This run uses the ASAP7 PDK with modified .lib files. The gates' delay, capacitance and power values were changed, so the results differ from those of the original ASAP7. The other PDK files (.lef, .gds, wire RC) are unchanged.

`src/rtl/of_pkg.sv`:
```
// Shared SimpleRISC decode constants and the OF/EX register layout.
// Latency: none (declarations and pure functions only).
// Backpressure: none.
package of_pkg;

  // Architectural register index width (16 registers).
  localparam int REG_IDX_W = 4;

  // SimpleRISC opcodes.
  typedef enum logic [4:0] {
    OP_ADD  = 5'd0,
    OP_SUB  = 5'd1,
    OP_MUL  = 5'd2,
    OP_DIV  = 5'd3,
    OP_MOD  = 5'd4,
    OP_CMP  = 5'd5,
    OP_AND  = 5'd6,
    OP_OR   = 5'd7,
    OP_NOT  = 5'd8,
    OP_MOV  = 5'd9,
    OP_LSL  = 5'd10,
    OP_LSR  = 5'd11,
    OP_ASR  = 5'd12,
    OP_NOP  = 5'd13,
    OP_LD   = 5'd14,
    OP_ST   = 5'd15,
    OP_BEQ  = 5'd16,
    OP_BGT  = 5'd17,
    OP_B    = 5'd18,
    OP_CALL = 5'd19,
    OP_RET  = 5'd20
  } opcode_e;

  // Immediate modifier encodings; 2'b11 is decoded like MOD_SEXT.
  localparam logic [1:0] MOD_SEXT = 2'b00;
  localparam logic [1:0] MOD_UNS  = 2'b01;
  localparam logic [1:0] MOD_HI   = 2'b10;

  // Return-address register used implicitly by RET.
  localparam logic [REG_IDX_W-1:0] REG_RA = 4'd15;

  // Encoding of "nop" injected on a squash.
  localparam logic [31:0] NOP_INSTR = 32'h6800_0000;

  // Instruction field positions.
  localparam int OPC_MSB = 31;
  localparam int OPC_LSB = 27;
  localparam int RD_MSB  = 25;
  localparam int RD_LSB  = 22;
  localparam int RS1_MSB = 21;
  localparam int RS1_LSB = 18;
  localparam int RS2_MSB = 17;
  localparam int RS2_LSB = 14;
  localparam int IMM_MSB = 17;
  localparam int OFF_MSB = 26;

  // OF/EX pipeline register contents.
  typedef struct packed {
    logic [31:0] pc;
    logic [31:0] instr;
    logic [31:0] branch_target;
    logic [31:0] immx;
    logic [31:0] op1;
    logic [31:0] op2;
    logic        valid;
  } ofex_t;

  // Bubble loaded on a squash: a real NOP encoding, everything else zero.
  localparam ofex_t OFEX_BUBBLE = '{
    pc:            32'h0,
    instr:         NOP_INSTR,
    branch_target: 32'h0,
    immx:          32'h0,
    op1:           32'h0,
    op2:           32'h0,
    valid:         1'b0
  };

  // Expand the 18-bit immediate field according to its modifier bits.
  function automatic logic [31:0] expand_imm(input logic [IMM_MSB:0] imm);
    logic [31:0] r;
    case (imm[17:16])
      MOD_UNS: r = {16'h0000, imm[15:0]};
      MOD_HI:  r = {imm[15:0], 16'h0000};
      default: r = {{16{imm[15]}}, imm[15:0]};
    endcase
    return r;
  endfunction

  // Sign-extend the 27-bit branch offset to a full word.
  function automatic logic [31:0] sext_offset(input logic [OFF_MSB:0] off);
    return {{(31 - OFF_MSB){off[OFF_MSB]}}, off};
  endfunction

endpackage

```
`src/rtl/of_stage_register_file.sv`:
```
// 16x32 register file: two asynchronous read ports, one synchronous write port (OF_BYPASS_EN enables write-through).
// Latency: reads combinational; writes visible to reads after the next clk edge (same cycle with OF_BYPASS_EN).
// Backpressure: none; the write port is always accepted.
module register_file #(
  parameter  int XLEN  = 32,
  parameter  int NREGS = 16,
  localparam int AW    = $clog2(NREGS)
) (
  input  logic            clk,
  input  logic            rst,
  input  logic [AW-1:0]   ra_addr,
  output logic [XLEN-1:0] ra_data,
  input  logic [AW-1:0]   rb_addr,
  output logic [XLEN-1:0] rb_data,
  input  logic            wr_en,
  input  logic [AW-1:0]   wr_addr,
  input  logic [XLEN-1:0] wr_data
);

  logic [XLEN-1:0] regs [NREGS];

  // Storage: async clear of every register, otherwise write on the clock edge.
  always_ff @(posedge clk or posedge rst) begin
    if (rst) begin
      for (int i = 0; i < NREGS; i++) begin
        regs[i] <= '0;
      end
    end else if (wr_en) begin
      regs[wr_addr] <= wr_data;
    end
  end

  // Read ports: stored value, or the in-flight write data when forwarding is built in.
  always_comb begin
    ra_data = regs[ra_addr];
    rb_data = regs[rb_addr];
`ifdef OF_BYPASS_EN
    if (wr_en && (wr_addr == ra_addr)) ra_data = wr_data;
    if (wr_en && (wr_addr == rb_addr)) rb_data = wr_data;
`endif
  end

endmodule

```
`src/rtl/of_stage.sv`:
```
// Operand fetch: decode, register read, immediate/branch-target build into OF/EX (OF_BYPASS_EN: WB forwarding).
// Latency: 1 cycle from pc_in/instruction_in to the OF/EX outputs.
// Backpressure: stall holds OF/EX; flush loads a NOP bubble and wins over stall.
module of_stage
  import of_pkg::*;
#(
  parameter int XLEN  = 32,
  parameter int NREGS = 16
) (
  input  logic                     clk,
  input  logic                     rst,
  input  logic                     stall,
  input  logic                     flush,
  input  logic [XLEN-1:0]          pc_in,
  input  logic [XLEN-1:0]          instruction_in,
  input  logic                     wb_en,
  input  logic [$clog2(NREGS)-1:0] wb_addr,
  input  logic [XLEN-1:0]          wb_data,
  output logic [XLEN-1:0]          pc_out,
  output logic [XLEN-1:0]          instruction_out,
  output logic [XLEN-1:0]          branch_target_out,
  output logic [XLEN-1:0]          immx_out,
  output logic [XLEN-1:0]          op1_out,
  output logic [XLEN-1:0]          op2_out,
  output logic                     valid_out
);

  logic [OPC_MSB-OPC_LSB:0] opcode;
  logic [REG_IDX_W-1:0]     rd;
  logic [REG_IDX_W-1:0]     rs1;
  logic [REG_IDX_W-1:0]     rs2;
  logic [REG_IDX_W-1:0]     a_addr;
  logic [REG_IDX_W-1:0]     b_addr;
  logic [XLEN-1:0]          a_data;
  logic [XLEN-1:0]          b_data;
  ofex_t                    ofex_d;
  ofex_t                    ofex_q;

  assign opcode = instruction_in[OPC_MSB:OPC_LSB];
  assign rd     = instruction_in[RD_MSB:RD_LSB];
  assign rs1    = instruction_in[RS1_MSB:RS1_LSB];
  assign rs2    = instruction_in[RS2_MSB:RS2_LSB];

  // Port A reads the return address for RET; port B reads the store data register for ST.
  always_comb begin
    a_addr = rs1;
    b_addr = rs2;
    if (opcode == OP_RET) a_addr = REG_RA;
    if (opcode == OP_ST)  b_addr = rd;
  end

  register_file #(
    .XLEN  (XLEN),
    .NREGS (NREGS)
  ) u_rf (
    .clk     (clk),
    .rst     (rst),
    .ra_addr (a_addr),
    .ra_data (a_data),
    .rb_addr (b_addr),
    .rb_data (b_data),
    .wr_en   (wb_en),
    .wr_addr (wb_addr),
    .wr_data (wb_data)
  );

  // Assemble the next OF/EX contents; branch target wraps modulo 2^32.
  always_comb begin
    ofex_d               = '0;
    ofex_d.pc            = pc_in;
    ofex_d.instr         = instruction_in;
    ofex_d.branch_target = pc_in + sext_offset(instruction_in[OFF_MSB:0]);
    ofex_d.immx          = expand_imm(instruction_in[IMM_MSB:0]);
    ofex_d.op1           = a_data;
    ofex_d.op2           = b_data;
    ofex_d.valid         = 1'b1;
  end

  // OF/EX register: reset clears to zero, flush inserts a bubble, stall holds.
  always_ff @(posedge clk or posedge rst) begin
    if (rst) begin
      ofex_q <= '0;
    end else if (flush) begin
      ofex_q <= OFEX_BUBBLE;
    end else if (!stall) begin
      ofex_q <= ofex_d;
    end
  end

  assign pc_out            = ofex_q.pc;
  assign instruction_out   = ofex_q.instr;
  assign branch_target_out = ofex_q.branch_target;
  assign immx_out          = ofex_q.immx;
  assign op1_out           = ofex_q.op1;
  assign op2_out           = ofex_q.op2;
  assign valid_out         = ofex_q.valid;

endmodule

```
`config.mk`:
```
export PLATFORM = asap7
export DESIGN_NAME = of_stage
export DESIGN_NICKNAME = d
export VERILOG_FILES = /design/src/rtl/of_pkg.sv /design/src/rtl/of_stage_register_file.sv /design/src/rtl/of_stage.sv
export SDC_FILE = /design/constraint.sdc
export NUM_CORES = 2
export LEC_CHECK = 0
export BUFFER_PORTS_ARGS = -buffer_cell BUFx3_ASAP7_75t_R
export CORE_MARGIN = 1.5
export CORE_UTILIZATION = 35
export CORNER = TC
export CTS_BUF_LIST = BUFx4_ASAP7_75t_R BUFx8_ASAP7_75t_R
export DETAILED_ROUTE_END_ITERATION = 7
export GPL_TIMING_DRIVEN = 0
export MAX_ROUTING_LAYER = M5
export PLACE_DENSITY = 0.6
export SETUP_SLACK_MARGIN = 20.0
export SLEW_MARGIN = 15
export SYNTH_ARGS = -nofsm -noshare
export SYNTH_HDL_FRONTEND = slang
export SYNTH_SLANG_ARGS = --single-unit
export TC_NLDM_LIB_FILES = /design/modified/asap7sc7p5t_AO_RVT_TT_nldm_211120.lib /design/modified/asap7sc7p5t_INVBUF_RVT_TT_nldm_220122.lib /design/modified/asap7sc7p5t_OA_RVT_TT_nldm_211120.lib /design/modified/asap7sc7p5t_SIMPLE_RVT_TT_nldm_211120.lib /design/modified/asap7sc7p5t_SEQ_RVT_TT_nldm_220123.lib
```
`constraint.sdc`:
```
# times in ps, capacitances in fF
create_clock -name clk -period 4230 [get_ports clk]
set_input_delay 423 -clock clk [delete_from_list [all_inputs] [get_ports clk]]
set_output_delay 423 -clock clk [all_outputs]
set_load 2 [all_outputs]
```
`asap7_excerpts/config.mk`:
```
# Some lines of asap7/config.mk
# A value set with ?= is a default, which the design's own settings replace.
export DONT_USE_CELLS          = *x1p*_ASAP7* *xp*_ASAP7*
export DONT_USE_CELLS          += SDF* ICG*
export MIN_ROUTING_LAYER       ?= M2
export MIN_CLK_ROUTING_LAYER   ?= M4
export MAX_ROUTING_LAYER       ?= M7
```
`asap7_excerpts/tech.lef`:
```
# Some lines of asap7/lef/asap7_tech_1x_201209.lef
LAYER M1
  TYPE ROUTING ;
  DIRECTION VERTICAL ;
  PITCH 0.036 ;
  WIDTH 0.018 ;
END M1
LAYER M2
  TYPE ROUTING ;
  DIRECTION HORIZONTAL ;
  WIDTH 0.018 ;
  PITCH 0.045 0.036 ;
END M2
LAYER M3
  TYPE ROUTING ;
  DIRECTION VERTICAL ;
  PITCH 0.036 ;
  WIDTH 0.018 ;
END M3
LAYER M4
  TYPE ROUTING ;
  DIRECTION HORIZONTAL ;
  PITCH 0.048 ;
  WIDTH 0.024 ;
END M4
LAYER M5
  TYPE ROUTING ;
  DIRECTION VERTICAL ;
  PITCH 0.048 ;
  WIDTH 0.024 ;
END M5
LAYER M6
  TYPE ROUTING ;
  DIRECTION HORIZONTAL ;
  PITCH 0.064 ;
  WIDTH 0.032 ;
END M6
LAYER M7
  TYPE ROUTING ;
  DIRECTION VERTICAL ;
  PITCH 0.064 ;
  WIDTH 0.032 ;
  TYPE ROUTING ;
  DIRECTION VERTICAL ;
END M7
# Some lines of asap7/lef/asap7sc7p5t_28_R_1x_220121a.lef
SITE asap7sc7p5t
  CLASS CORE ;
  SIZE 0.054 BY 0.270 ;
END asap7sc7p5t
```
`asap7_excerpts/setRC.tcl`:
```
# Some lines of asap7/setRC.tcl
# Resistance in kohm and capacitance in fF, per um of wire. Final timing uses extracted values instead.
set_layer_rc -layer M2 -resistance 4.62311E-02 -capacitance 1.84542E-01
set_layer_rc -layer M3 -resistance 3.63251E-02 -capacitance 1.53955E-01
set_layer_rc -layer M4 -resistance 2.03083E-02 -capacitance 1.89434E-01
set_layer_rc -layer M5 -resistance 1.93005E-02 -capacitance 1.71593E-01
set_layer_rc -layer M6 -resistance 1.18619E-02 -capacitance 1.76146E-01
set_layer_rc -layer M7 -resistance 1.25311E-02 -capacitance 1.47030E-01
set_wire_rc -signal -resistance 3.23151E-02 -capacitance 1.73323E-01
set_wire_rc -clock -resistance 5.13971E-02 -capacitance 1.44549E-01
```
`asap7_excerpts/modified/cells.lib`:
```
/* modified .lib: these are not the original PDK's values */
/* Excerpt of the modified library that the flow read. Cells: for some kinds of gate, the type with
   the most total area after synthesis. Some cells of the worst setup path after layout are
   included. Some of that path's arcs have their delay table, with only the index points near the
   path's slews and loads. Where several tables fit an arc's edges, the slowest sets its delay;
   tables that set no delay on this path are left out. Further tables are examples, with their first
   few index points only. Units and nominal conditions, the same in each file, are given once. Other
   cells, attributes and tables are omitted. */
/* /design/modified/asap7sc7p5t_AO_RVT_TT_nldm_211120.lib (modified) */
library (asap7sc7p5t_AO_RVT_TT_nldm_211120) {
  delay_model : table_lookup;
  capacitive_load_unit (1,ff);
  leakage_power_unit : "1pW";
  time_unit : "1ps";
  voltage_unit : "1V";
  nom_voltage : 0.7;
  lu_table_template (delay_template_7x7_x1) {
    variable_1 : input_net_transition;
    variable_2 : total_output_net_capacitance;
  }
  cell (AO21x1_ASAP7_75t_R) {
    area : 0.08748;
    leakage_power () {
      value : 131.04;
    }
    pin (Y) {
      direction : output;
      function : "(A1 * A2) + (B)";
    }
    pin (A1) {
      direction : input;
      capacitance : 0.500422;
    }
    pin (A2) {
      direction : input;
      capacitance : 0.513018;
    }
    pin (B) {
      direction : input;
      capacitance : 0.513663;
    }
  }
  cell (AO22x1_ASAP7_75t_R) {
    area : 0.13122;
    pin (Y) {
      direction : output;
      function : "(A1 * A2) + (B1 * B2)";
      timing () {
        related_pin : "B2";
        timing_sense : positive_unate;
        timing_type : combinational;
        when : "(!A1 * A2 * B1)";
        cell_rise (delay_template_7x7_x1) {
          index_1 ("40, 80");
          index_2 ("0.72, 1.44, 2.88");
          values ( \
            "28.7258, 32.2236, 38.2937", \
            "35.2744, 38.8687, 45.024" \
          );
        }
      }
    }
    pin (A1) {
      direction : input;
      capacitance : 0.335957;
    }
    pin (A2) {
      direction : input;
      capacitance : 0.367718;
    }
    pin (B1) {
      direction : input;
      capacitance : 0.357239;
    }
    pin (B2) {
      direction : input;
      capacitance : 0.381098;
    }
  }
}
/* /design/modified/asap7sc7p5t_INVBUF_RVT_TT_nldm_220122.lib (modified) */
library (asap7sc7p5t_INVBUF_RVT_TT_nldm_211120) {
  lu_table_template (delay_template_7x7_x1) {
    variable_1 : input_net_transition;
    variable_2 : total_output_net_capacitance;
  }
  cell (BUFx2_ASAP7_75t_R) {
    area : 0.0729;
    leakage_power () {
      value : 98.2267;
    }
    pin (Y) {
      direction : output;
      function : "A";
      timing () {
        related_pin : "A";
        timing_sense : positive_unate;
        timing_type : combinational;
        cell_rise (delay_template_7x7_x1) {
          index_1 ("20, 40");
          index_2 ("5.76, 11.52, 23.04, 46.08");
          values ( \
            "31.8505, 43.4703, 66.5761, 112.641", \
            "37.4941, 49.1637, 72.2102, 118.259" \
          );
        }
      }
    }
    pin (A) {
      direction : input;
      capacitance : 0.68922;
    }
  }
  cell (INVx1_ASAP7_75t_R) {
    area : 0.04374;
    leakage_power () {
      value : 53.2052;
    }
    pin (Y) {
      direction : output;
      function : "!A";
      timing () {
        related_pin : "A";
        timing_sense : negative_unate;
        timing_type : combinational;
        cell_rise (delay_template_7x7_x1) {
          index_1 ("5, 10");
          index_2 ("0.72, 1.44");
          values ( \
            "6.83808, 9.74284", \
            "8.61237, 11.4997" \
          );
        }
      }
    }
    pin (A) {
      direction : input;
      capacitance : 0.787309;
    }
  }
}
/* /design/modified/asap7sc7p5t_OA_RVT_TT_nldm_211120.lib (modified) */
library (asap7sc7p5t_OA_RVT_TT_nldm_211120) {
  lu_table_template (delay_template_7x7_x1) {
    variable_1 : input_net_transition;
    variable_2 : total_output_net_capacitance;
  }
  power_lut_template (power_template_7x7_x1) {
    variable_1 : input_transition_time;
    variable_2 : total_output_net_capacitance;
  }
  cell (OA21x2_ASAP7_75t_R) {
    area : 0.10206;
    leakage_power () {
      value : 124.475;
    }
    pin (Y) {
      direction : output;
      function : "(A1 * B) + (A2 * B)";
      internal_power () {
        related_pin : "B";
        when : "(!A1 * A2)";
        rise_power (power_template_7x7_x1) {
          index_1 ("5, 10");
          index_2 ("1.44, 2.88, 5.76");
          values ( \
            "0.154469, 0.161933, 0.169507", \
            "0.151176, 0.158415, 0.166182" \
          );
        }
      }
    }
    pin (A1) {
      direction : input;
      capacitance : 0.482575;
    }
    pin (A2) {
      direction : input;
      capacitance : 0.508855;
    }
    pin (B) {
      direction : input;
      capacitance : 0.498209;
    }
  }
  cell (OAI21x1_ASAP7_75t_R) {
    area : 0.11664;
    pin (Y) {
      direction : output;
      function : "(!A1 * !A2) + (!B)";
      timing () {
        related_pin : "B";
        timing_sense : negative_unate;
        timing_type : combinational;
        when : "(!A1 * A2)";
        cell_rise (delay_template_7x7_x1) {
          index_1 ("20, 40");
          index_2 ("2.88, 5.76, 11.52");
          values ( \
            "14.2995, 19.5658, 29.9858", \
            "19.3631, 26.1697, 36.835" \
          );
        }
      }
    }
    pin (A1) {
      direction : input;
      capacitance : 0.967788;
    }
    pin (A2) {
      direction : input;
      capacitance : 0.828672;
    }
    pin (B) {
      direction : input;
      capacitance : 1.0881;
    }
  }
}
/* /design/modified/asap7sc7p5t_SIMPLE_RVT_TT_nldm_211120.lib (modified) */
library (asap7sc7p5t_SIMPLE_RVT_TT_nldm_211120) {
  lu_table_template (delay_template_7x7_x1) {
    variable_1 : input_net_transition;
    variable_2 : total_output_net_capacitance;
  }
  power_lut_template (power_template_7x7_x1) {
    variable_1 : input_transition_time;
    variable_2 : total_output_net_capacitance;
  }
  cell (AND2x2_ASAP7_75t_R) {
    area : 0.08748;
    leakage_power () {
      value : 173.752;
    }
    pin (Y) {
      direction : output;
      function : "(A * B)";
      internal_power () {
        related_pin : "B";
        rise_power (power_template_7x7_x1) {
          index_1 ("5, 10, 20");
          index_2 ("1.44, 2.88");
          values ( \
            "0.0998053, 0.104324", \
            "0.0978775, 0.102346", \
            "0.0944051, 0.0969986" \
          );
        }
      }
    }
    pin (A) {
      direction : input;
      capacitance : 0.488159;
    }
    pin (B) {
      direction : input;
      capacitance : 0.531585;
    }
  }
  cell (AND4x1_ASAP7_75t_R) {
    area : 0.10206;
    pin (Y) {
      direction : output;
      function : "(A * B * C * D)";
      timing () {
        related_pin : "D";
        timing_sense : positive_unate;
        timing_type : combinational;
        cell_rise (delay_template_7x7_x1) {
          index_1 ("10, 20");
          index_2 ("1.44, 2.88");
          values ( \
            "42.628, 51.2146", \
            "44.5366, 53.1174" \
          );
        }
      }
    }
    pin (A) {
      direction : input;
      capacitance : 0.600566;
    }
    pin (B) {
      direction : input;
      capacitance : 0.558046;
    }
    pin (C) {
      direction : input;
      capacitance : 0.554797;
    }
    pin (D) {
      direction : input;
      capacitance : 0.573457;
    }
  }
  cell (MAJx2_ASAP7_75t_R) {
    area : 0.13122;
    leakage_power () {
      value : 169.111;
    }
    pin (Y) {
      direction : output;
      function : "(A * B) + (A * C) + (B * C)";
      timing () {
        related_pin : "A";
        timing_sense : positive_unate;
        timing_type : combinational;
        cell_rise (delay_template_7x7_x1) {
          index_1 ("5, 10");
          index_2 ("1.44, 2.88");
          values ( \
            "22.2426, 26.1895", \
            "23.7567, 27.6958" \
          );
        }
      }
    }
    pin (A) {
      direction : input;
      capacitance : 0.543832;
    }
    pin (B) {
      direction : input;
      capacitance : 1.02622;
    }
    pin (C) {
      direction : input;
      capacitance : 0.872699;
    }
  }
  cell (NAND2x1_ASAP7_75t_R) {
    area : 0.08748;
    leakage_power () {
      value : 68.4266;
    }
    pin (Y) {
      direction : output;
      function : "(!A) + (!B)";
      timing () {
        related_pin : "A";
        timing_sense : negative_unate;
        timing_type : combinational;
        cell_rise (delay_template_7x7_x1) {
          index_1 ("5, 10, 20");
          index_2 ("0.72, 1.44, 2.88");
          values ( \
            "8.40545, 10.8065, 15.4895", \
            "9.79493, 12.2747, 16.9421", \
            "12.7581, 15.1911, 19.9164" \
          );
        }
      }
    }
    pin (A) {
      direction : input;
      capacitance : 1.03969;
    }
    pin (B) {
      direction : input;
      capacitance : 1.03985;
    }
  }
  cell (NOR2x1_ASAP7_75t_R) {
    area : 0.08748;
    leakage_power () {
      value : 54.9821;
    }
    pin (Y) {
      direction : output;
      function : "(!A * !B)";
      timing () {
        related_pin : "A";
        timing_sense : negative_unate;
        timing_type : combinational;
        cell_rise (delay_template_7x7_x1) {
          index_1 ("10, 20");
          index_2 ("0.72, 1.44, 2.88");
          values ( \
            "16.2207, 20.4739, 28.8302", \
            "19.8113, 24.544, 32.9452" \
          );
        }
      }
    }
    pin (A) {
      direction : input;
      capacitance : 1.05143;
    }
    pin (B) {
      direction : input;
      capacitance : 1.06804;
    }
  }
  cell (OR3x1_ASAP7_75t_R) {
    area : 0.08748;
    leakage_power () {
      value : 74.0899;
    }
    pin (Y) {
      direction : output;
      function : "(A) + (B) + (C)";
      timing () {
        related_pin : "B";
        timing_sense : positive_unate;
        timing_type : combinational;
        cell_fall (delay_template_7x7_x1) {
          index_1 ("5, 10");
          index_2 ("1.44, 2.88, 5.76");
          values ( \
            "31.9601, 38.0554, 48.6592", \
            "33.1209, 39.2368, 49.8385" \
          );
        }
      }
    }
    pin (A) {
      direction : input;
      capacitance : 0.508698;
    }
    pin (B) {
      direction : input;
      capacitance : 0.475633;
    }
    pin (C) {
      direction : input;
      capacitance : 0.475879;
    }
  }
  cell (TIEHIx1_ASAP7_75t_R) {
    area : 0.04374;
    leakage_power () {
      value : 1.17496;
    }
    pin (H) {
      direction : output;
      function : "1";
    }
  }
  cell (XOR2x2_ASAP7_75t_R) {
    area : 0.16038;
    leakage_power () {
      value : 169.899;
    }
    pin (Y) {
      direction : output;
      function : "(A * !B) + (!A * B)";
      timing () {
        related_pin : "A";
        timing_sense : positive_unate;
        timing_type : combinational;
        when : "!B";
        cell_rise (delay_template_7x7_x1) {
          index_1 ("5, 10");
          index_2 ("1.44, 2.88, 5.76");
          values ( \
            "22.6214, 26.4579, 33.033", \
            "23.806, 27.6399, 34.2149" \
          );
        }
      }
    }
    pin (A) {
      direction : input;
      capacitance : 1.18788;
    }
    pin (B) {
      direction : input;
      capacitance : 1.25392;
    }
  }
}
/* /design/modified/asap7sc7p5t_SEQ_RVT_TT_nldm_220123.lib (modified) */
library (asap7sc7p5t_SEQ_RVT_TT_nldm_220123) {
  lu_table_template (delay_template_7x7) {
    variable_1 : input_net_transition;
    variable_2 : total_output_net_capacitance;
  }
  power_lut_template (passive_power_template_7x1) {
    variable_1 : input_transition_time;
  }
  cell (DFFASRHQNx1_ASAP7_75t_R) {
    area : 0.37908;
    leakage_power () {
      value : 291.441;
    }
    pin (QN) {
      direction : output;
      function : "IQN";
      timing () {
        related_pin : "CLK";
        timing_sense : non_unate;
        timing_type : rising_edge;
        cell_rise (delay_template_7x7) {
          index_1 ("5, 10");
          index_2 ("0.72, 1.44, 2.88");
          values ( \
            "60.5175, 66.6377, 76.7019", \
            "62.5526, 68.6708, 78.7419" \
          );
        }
      }
    }
    pin (CLK) {
      direction : input;
      capacitance : 0.393464;
      internal_power () {
        when : "(!D * !RESETN * !SETN * !QN)";
        rise_power (passive_power_template_7x1) {
          index_1 ("5, 10");
          values ( \
            "0.240313, 0.237697" \
          );
        }
      }
    }
    pin (D) {
      direction : input;
      capacitance : 0.477427;
    }
    pin (RESETN) {
      direction : input;
      capacitance : 0.628821;
    }
    pin (SETN) {
      direction : input;
      capacitance : 0.917532;
    }
    ff (IQN,IQNN) {
      clear : "!SETN";
      clocked_on : "CLK";
      next_state : "!D";
      preset : "!RESETN";
    }
  }
}
```
Results with the modified .lib:
* After elaboration in Yosys (flattened, before gate mapping) *
Cells that the tools add are included.

word-level totals
  bits in registers = 705
  latch bits = 0
  RAM bits = 0
  bits in read-only memories = 0
  input bits = 105
  output and inout bits = 193
  word-level logic and storage cells = 51
  memories = 0

cells by class
  $add $sub $neg = 1
  multiply operators = 0
  div/mod/pow operators = 0
  magnitude comparators = 4
  equal/unequal tests = 5
  shifts and indexed selects = 0
  muxes and demuxes = 14
  bitwise gates (word level) = 3
  reduce and logical (&&, ||, !) cells = 1

operators with widths
  operator                                                              count
  512-bit bitwise mux                                                   1
  193-bit 2-to-1 mux                                                    2
  32-bit binary-select mux with 4-bit select                            2
  32-bit 2-to-1 mux                                                     5
  32-bit demux with 4-bit select                                        1
  32-bit one-hot mux with 2 select lines                                1
  32-bit adder                                                          1
  5-bit greater-or-equal comparator, second input constant              3
  4-bit inverter with 5-bit output                                      3
  4-bit 2-to-1 mux                                                      2
  5-bit by 4-bit == test with 1-bit output, second input constant       1
  5-bit == test, second input constant                                  1
  5-bit by 1-bit < comparator with 1-bit output, second input constant  1
  2-bit by 1-bit == test with 1-bit output, second input constant       1
  2-bit == test, second input constant                                  1
  2-bit by 1-bit != test with 1-bit output, second input constant       1
  1-bit logical AND                                                     1

* Longest topological paths before layout *
  depth in word-level cells = 8
  mapped depth = 11
  gate-level depth less buffers = 10

* Modules after synthesis *
Synthesis repeated with hierarchy kept, for this count alone.

unflattened totals
  cell total of the unflattened synthesis = 4633
  area total of the unflattened synthesis = 638.910 um^2

modules (own cells, without submodules)
  module         instances  cells each  area an instance (um^2)  seq. area each (um^2)
  register_file  1          3383        472.756                  194.089
  of_stage       1          1250        166.154                  73.162

* Least setup slack after synthesis *
OpenSTA, ideal clock, no wires.

  path kind = in2reg
  from = input port instruction_in[27]
  to = register ofex_q (netlist bit op2_out[0])
  arrival = 734.4 ps
  data required time = 4199.5 ps
  path slack = 3465.1 ps
  cell stages on the path = 10
  path buffers = 2
  path through = AND4x2 AND3x4 NOR2x2 BUFx3 BUFx2 AND2x2 AO21x1 OA211x2 OA33x2 OAI21x1

between the ends
  cells in the longest elaborated chain, start to end = 8

ends and longest elaborated chain
  what                                                    line                          RTL
  start: declaration                                      of_stage.sv:15                input logic [XLEN-1:0] instruction_in,
  5-bit by 4-bit == test with 1-bit output                of_stage.sv:49                if (opcode == OP_ST) b_addr = rd;
  4-bit 2-to-1 mux                                        of_stage.sv:49
  4-bit inverter with 5-bit output (implied by the code)  of_stage_register_file.sv:36  rb_data = regs[rb_addr];
  32-bit binary-select mux with 4-bit select              of_stage_register_file.sv:36
  32-bit 2-to-1 mux (implied by the code) (2 in a row)    of_stage_register_file.sv:36
  193-bit 2-to-1 mux                                      of_stage.sv:85                end else if (!stall) begin
  193-bit 2-to-1 mux                                      of_stage.sv:83                end else if (flush) begin
  end signal: assignment                                  of_stage.sv:82                ofex_q <= '0;
  end signal: assignment                                  of_stage.sv:84                ofex_q <= OFEX_BUBBLE;
  end signal: assignment                                  of_stage.sv:86                ofex_q <= ofex_d;
  end: declaration                                        of_stage.sv:37                ofex_t ofex_q;

Every way passes these cells. The select of a mux whose other input is x is not followed.
A chain may end at the register's enable or synchronous reset.

* Worst setup path after layout *
  from = input port instruction_in[28]
  to = register ofex_q (netlist bit op1_out[15])

between the ends
  cells in the longest elaborated chain, start to end = 8

ends and longest elaborated chain
  what                                                    line                          RTL
  5-bit == test                                           of_stage.sv:48                if (opcode == OP_RET) a_addr = REG_RA;
  4-bit 2-to-1 mux                                        of_stage.sv:48
  4-bit inverter with 5-bit output (implied by the code)  of_stage_register_file.sv:35  ra_data = regs[ra_addr];
  32-bit binary-select mux with 4-bit select              of_stage_register_file.sv:35
  32-bit 2-to-1 mux (implied by the code) (2 in a row)    of_stage_register_file.sv:35
  193-bit 2-to-1 mux                                      of_stage.sv:85
  193-bit 2-to-1 mux                                      of_stage.sv:83

Every way passes these cells. The select of a mux whose other input is x is not followed.

* The excerpt's cells in the synthesized netlist *
cells by type
  cell type         count  total area (um^2)
  DFFASRHQNx1       705    267.251
  OA21x2            761    77.668
  AND2x2            730    63.860
  NAND2x1           559    48.901
  AO21x1            410    35.867
  BUFx2             411    29.962
  OR3x1             218    19.071
  INVx1             230    10.060
  OAI21x1           72     8.398
  XOR2x2            42     6.736
  AO22x1            50     6.561
  MAJx2             18     2.362
  AND4x1            14     1.429
  NOR2x1            13     1.137
  TIEHIx1           1      0.044
  other types (23)  438    54.660
  all cells         4672   633.968

* Cell delays on the worst setup path of the routed design *
Loads are pin plus wire capacitance. Wire resistance can move a delay away from a plain table lookup.

launch
  path kind = in2reg
  arrival at the input port = 423.0 ps

arcs
  cell type  pins     edge in and out  wire delay to the input (ps)  slew at the input (ps)  fanout  output load (fF)  cell delay (ps)
  BUFx3      A -> Y   fall -> fall     0.2                           0.8                     3       2.56              17.0
  NOR2x1     A -> Y   fall -> rise     0.2                           10.8                    1       0.75              16.7
  AND4x1     D -> Y   rise -> rise     0.1                           17.6                    1       1.65              45.2
  BUFx2      A -> Y   rise -> rise     0.4                           28.2                    7       11.66             43.9
  NOR2x1     B -> Y   rise -> fall     3.0                           60.3                    10      17.48             116.6
  BUFx2      A -> Y   fall -> fall     9.5                           199.0                   10      8.37              69.4
  OA21x2     B -> Y   fall -> fall     2.0                           40.9                    1       0.56              24.0
  OA21x2     B -> Y   fall -> fall     0.0                           7.9                     1       0.59              14.6
  OR3x1      B -> Y   fall -> fall     0.0                           8.0                     1       3.55              40.4
  OAI21x1    B -> Y   fall -> rise     1.9                           34.4                    1       3.12              18.2
  AO22x1     B2 -> Y  rise -> rise     1.0                           40.2                    1       1.02              30.2

end of the path
  arrival = 877.6 ps
  data required time = 4310.8 ps
  path slack = 3433.2 ps

Results with the modified .lib:
==> results_dict.tcl <==
set metrics [dict create \
    outcome "complete, no violations" \
    synth_cell_types 38 \
    cts_sinks 705 \
    dpl.hpwl_um 17500 \
    fp-row-count 157 \
    synth_seq_cells 705 \
    cts-root-buf "BUFx8" \
    setup_ws_ps 3433 \
    dr_wl_m4_um 3160 \
    p_per_area_mw_per_mm2 716 \
    tightest_slew_ps 244 \
    finalClockSkew_ps 11.5 \
    ys_seq_area_share_pct 42.2 \
    postRouteAntennaNets 0 \
    crit_path_end_kind "register" \
    switching_share_pct 35.9 \
    synth-async-reset-ratio_pct 100 \
    yosysTopAreaCell "DFFASRHQNx1" \
    grt_usage_pct 16.5 \
    drt-total-wl_um 22800 \
    ctsHoldBuffers 0 \
    die_h_um 45.6 \
    syn_avg_cell_area_um2 0.136 \
    tns_ps 0 \
    yosysTopAreaCellShare_pct 42.2 \
    syn_inst 4672 \
    dieArea_mm2 0.00208 \
    final.min_clock_period_ps 797 \
    p_int_mw 0.333 \
    netlist_area_um2 634 \
    coreArea_mm2 0.00180 \
    maxSlewViolCount 0 \
    drc 0 \
    io_buffers 291 \
    n_fill_cell 9232 \
    cts_tree "done" \
    cp.arrival_ps 878 \
    wl_m3_um 10800 \
    seqPwrFrac_pct 43.9 \
    grt_pass1_wl_um 31000 \
    path_buf_inv 3 \
    path_cells "BUFx3 -> NOR2x1 -> AND4x1 -> BUFx2 -> NOR2x1 -> BUFx2 -> OA21x2 -> OA21x2 -> OR3x1 -> OAI21x1 -> AO22x1" \
    grt_max_degree 57 \
    n_antenna_cell 0 \
    power.switching_mw 0.187 \
    m2_length_um 8280 \
    drt-pass1-iter-count 4 \
    drt-vias-per-instance 8.45 \
    synth_ff_type "DFFASRHQNx1" \
    crit_required_ps 4311 \
    fin_crit_sh_pct 18.8 \
    vias 52461 \
    final_hold_viol_count 0 \
    clk_path_buf_depth 3 \
    critPathSlowestCell "NOR2x1" \
    critical_path.max_stage_delay_ps 117 \
    ys_top_cells_by_area "DFFASRHQNx1, OA21x2, AND2x2, NAND2x1, AO21x1" \
    grt_setup_unrepaired "no" \
    clk_pin_slew_ps 16 \
    place_congestion 0.734 \
    cts-htree-levels 3 \
    leakage_nw 489 \
    start_kind "input port" \
    layout-drive-gt1-share_pct 46.5 \
    synth.cells.most_frequent "OA21x2, AND2x2, DFFASRHQNx1, NAND2x1, BUFx2" \
    crit_path_max_fanout 10 \
    maxCapViolCount 0 \
    dp_cells 6076 \
    die_w_um 45.6 \
    cts_resized 0 \
    critPathKind "input port to register" \
    grt_pass1_vias 42712 \
    p_clk_share_pct 23.4 \
    slew_headroom_pct 23.8 \
    instances_no_fill 6206 \
    ys_warn_count 1 \
    pre_cts_slack_ps 3346 \
    wl_per_cell_um 3.67 \
    io_pins 298 \
    finalSetupViolations 0 \
    final_nets 5864 \
    synth.most_common_cell "OA21x2" \
    numCtsBuffers 73 \
    drtIter0Drc 1282 \
    crit_family "simple AND/OR/NAND/NOR gates" \
    start_util_pct 35.2 \
    clkLatencyLatePin_ps 113 \
    comb_power_share_pct 32.7 \
    gr-total-overflow 0 \
    cts_setup_buffers 0 \
    min_path_type "register to register" \
    fmax_mhz 1260 \
    synthToLayoutAreaGrowth_pct 14.6 \
    vdd_drop_max_uv 234 \
]
power groups by stage:
stage / Sequential [mW] / Clock [mW] / Combinational (mW)
finish: 0.228 / 0.122 / 0.170
floorplan: 0.230 / 0 / 0.134
CTS: 0.228 / 0.122 / 0.168
detailed placement: 0.231 / 0 / 0.168
global route: 0.231 / 0.129 / 0.177
global placement: 0.240 / 0 / 0.165
flip-flops by register name (all words and copies together) (netlist names):
register	flops
op2_out	32
immx_out	32
pc_out	32
op1_out	32
instruction_out	32
branch_target_out	32
u_rf.regs	512
valid_out	1
per-layer routing:
layer	vias to the layer above	part of all wire (%)	GRT usage [%]
M7	-	0	-
M4	372	14	3.90
M6	0	0	-
M1	17281	-	-
M5	0	2.7	2.39
M3	4631	47	25.3
M2	30177	36	30.4
stage by stage:
step           instance area (um^2)  power [mW]  hold WS (ps)  utilization, %
6_report                        726       0.520          63.4            40.3
5_1_grt                         726       0.536          65.4            40.3
4_1_cts                         726       0.518          63.9            40.3
3_5_place_dp                    708       0.399          64.1            39.3
3_3_place_gp                    702       0.405          63.7            38.9
2_1_floorplan                   665       0.364          61.8               -
placed cells by master (no fill, tap or decap), drive strengths merged, types with 72 or more instances in the layout:
master and n:
AND2 730, AO21 410, BUF 836, DFFASRHQN 705, INV 262, NAND2 559, OA21 761, OA211 168
OAI21 72, OR3 218, TIEHI 705
area by class of cell:
type	instances	area (um^2)	share of cell area (%)
tap	393	11.5	1.58
clock inverter	32	1.84	0.253
tie	705	30.8	4.25
timing repair buffer	307	32.1	4.42
buffer	431	31.9	4.39
clock buffer	98	16.2	2.23
sequential	705	267	36.8
inverter	230	10.1	1.39
multi-input combinational	3305	325	44.7
logic make-up after synthesis:
kind of cell | share of synthesized area (%)
buffers and inverters | 6.62
and+or+nand+nor | 22.2
xor gates and xnor gates | 1.54
other | 0.00690
AOI/OAI and AO/OA | 27.1
adders and majority gates | 0.405
DFF | 42.2
worst paths after layout:
path	startpoint	to	slack, ps	depth (start not counted)
setup / recovery	instruction_in[28]	op1_out[15]	3433	11
hold / removal	op2_out[10]	op2_out[10]	63	1
setup reg to reg	u_rf.regs[79]	op1_out[15]	3922	7
hold reg to reg	op2_out[10]	op2_out[10]	63	1
max in group asynchronous	rst	u_rf.regs[126]	3594	8
min in group asynchronous	rst	instruction_out[6]	308	2
Note: power is estimated with default switching activity, not from simulation.
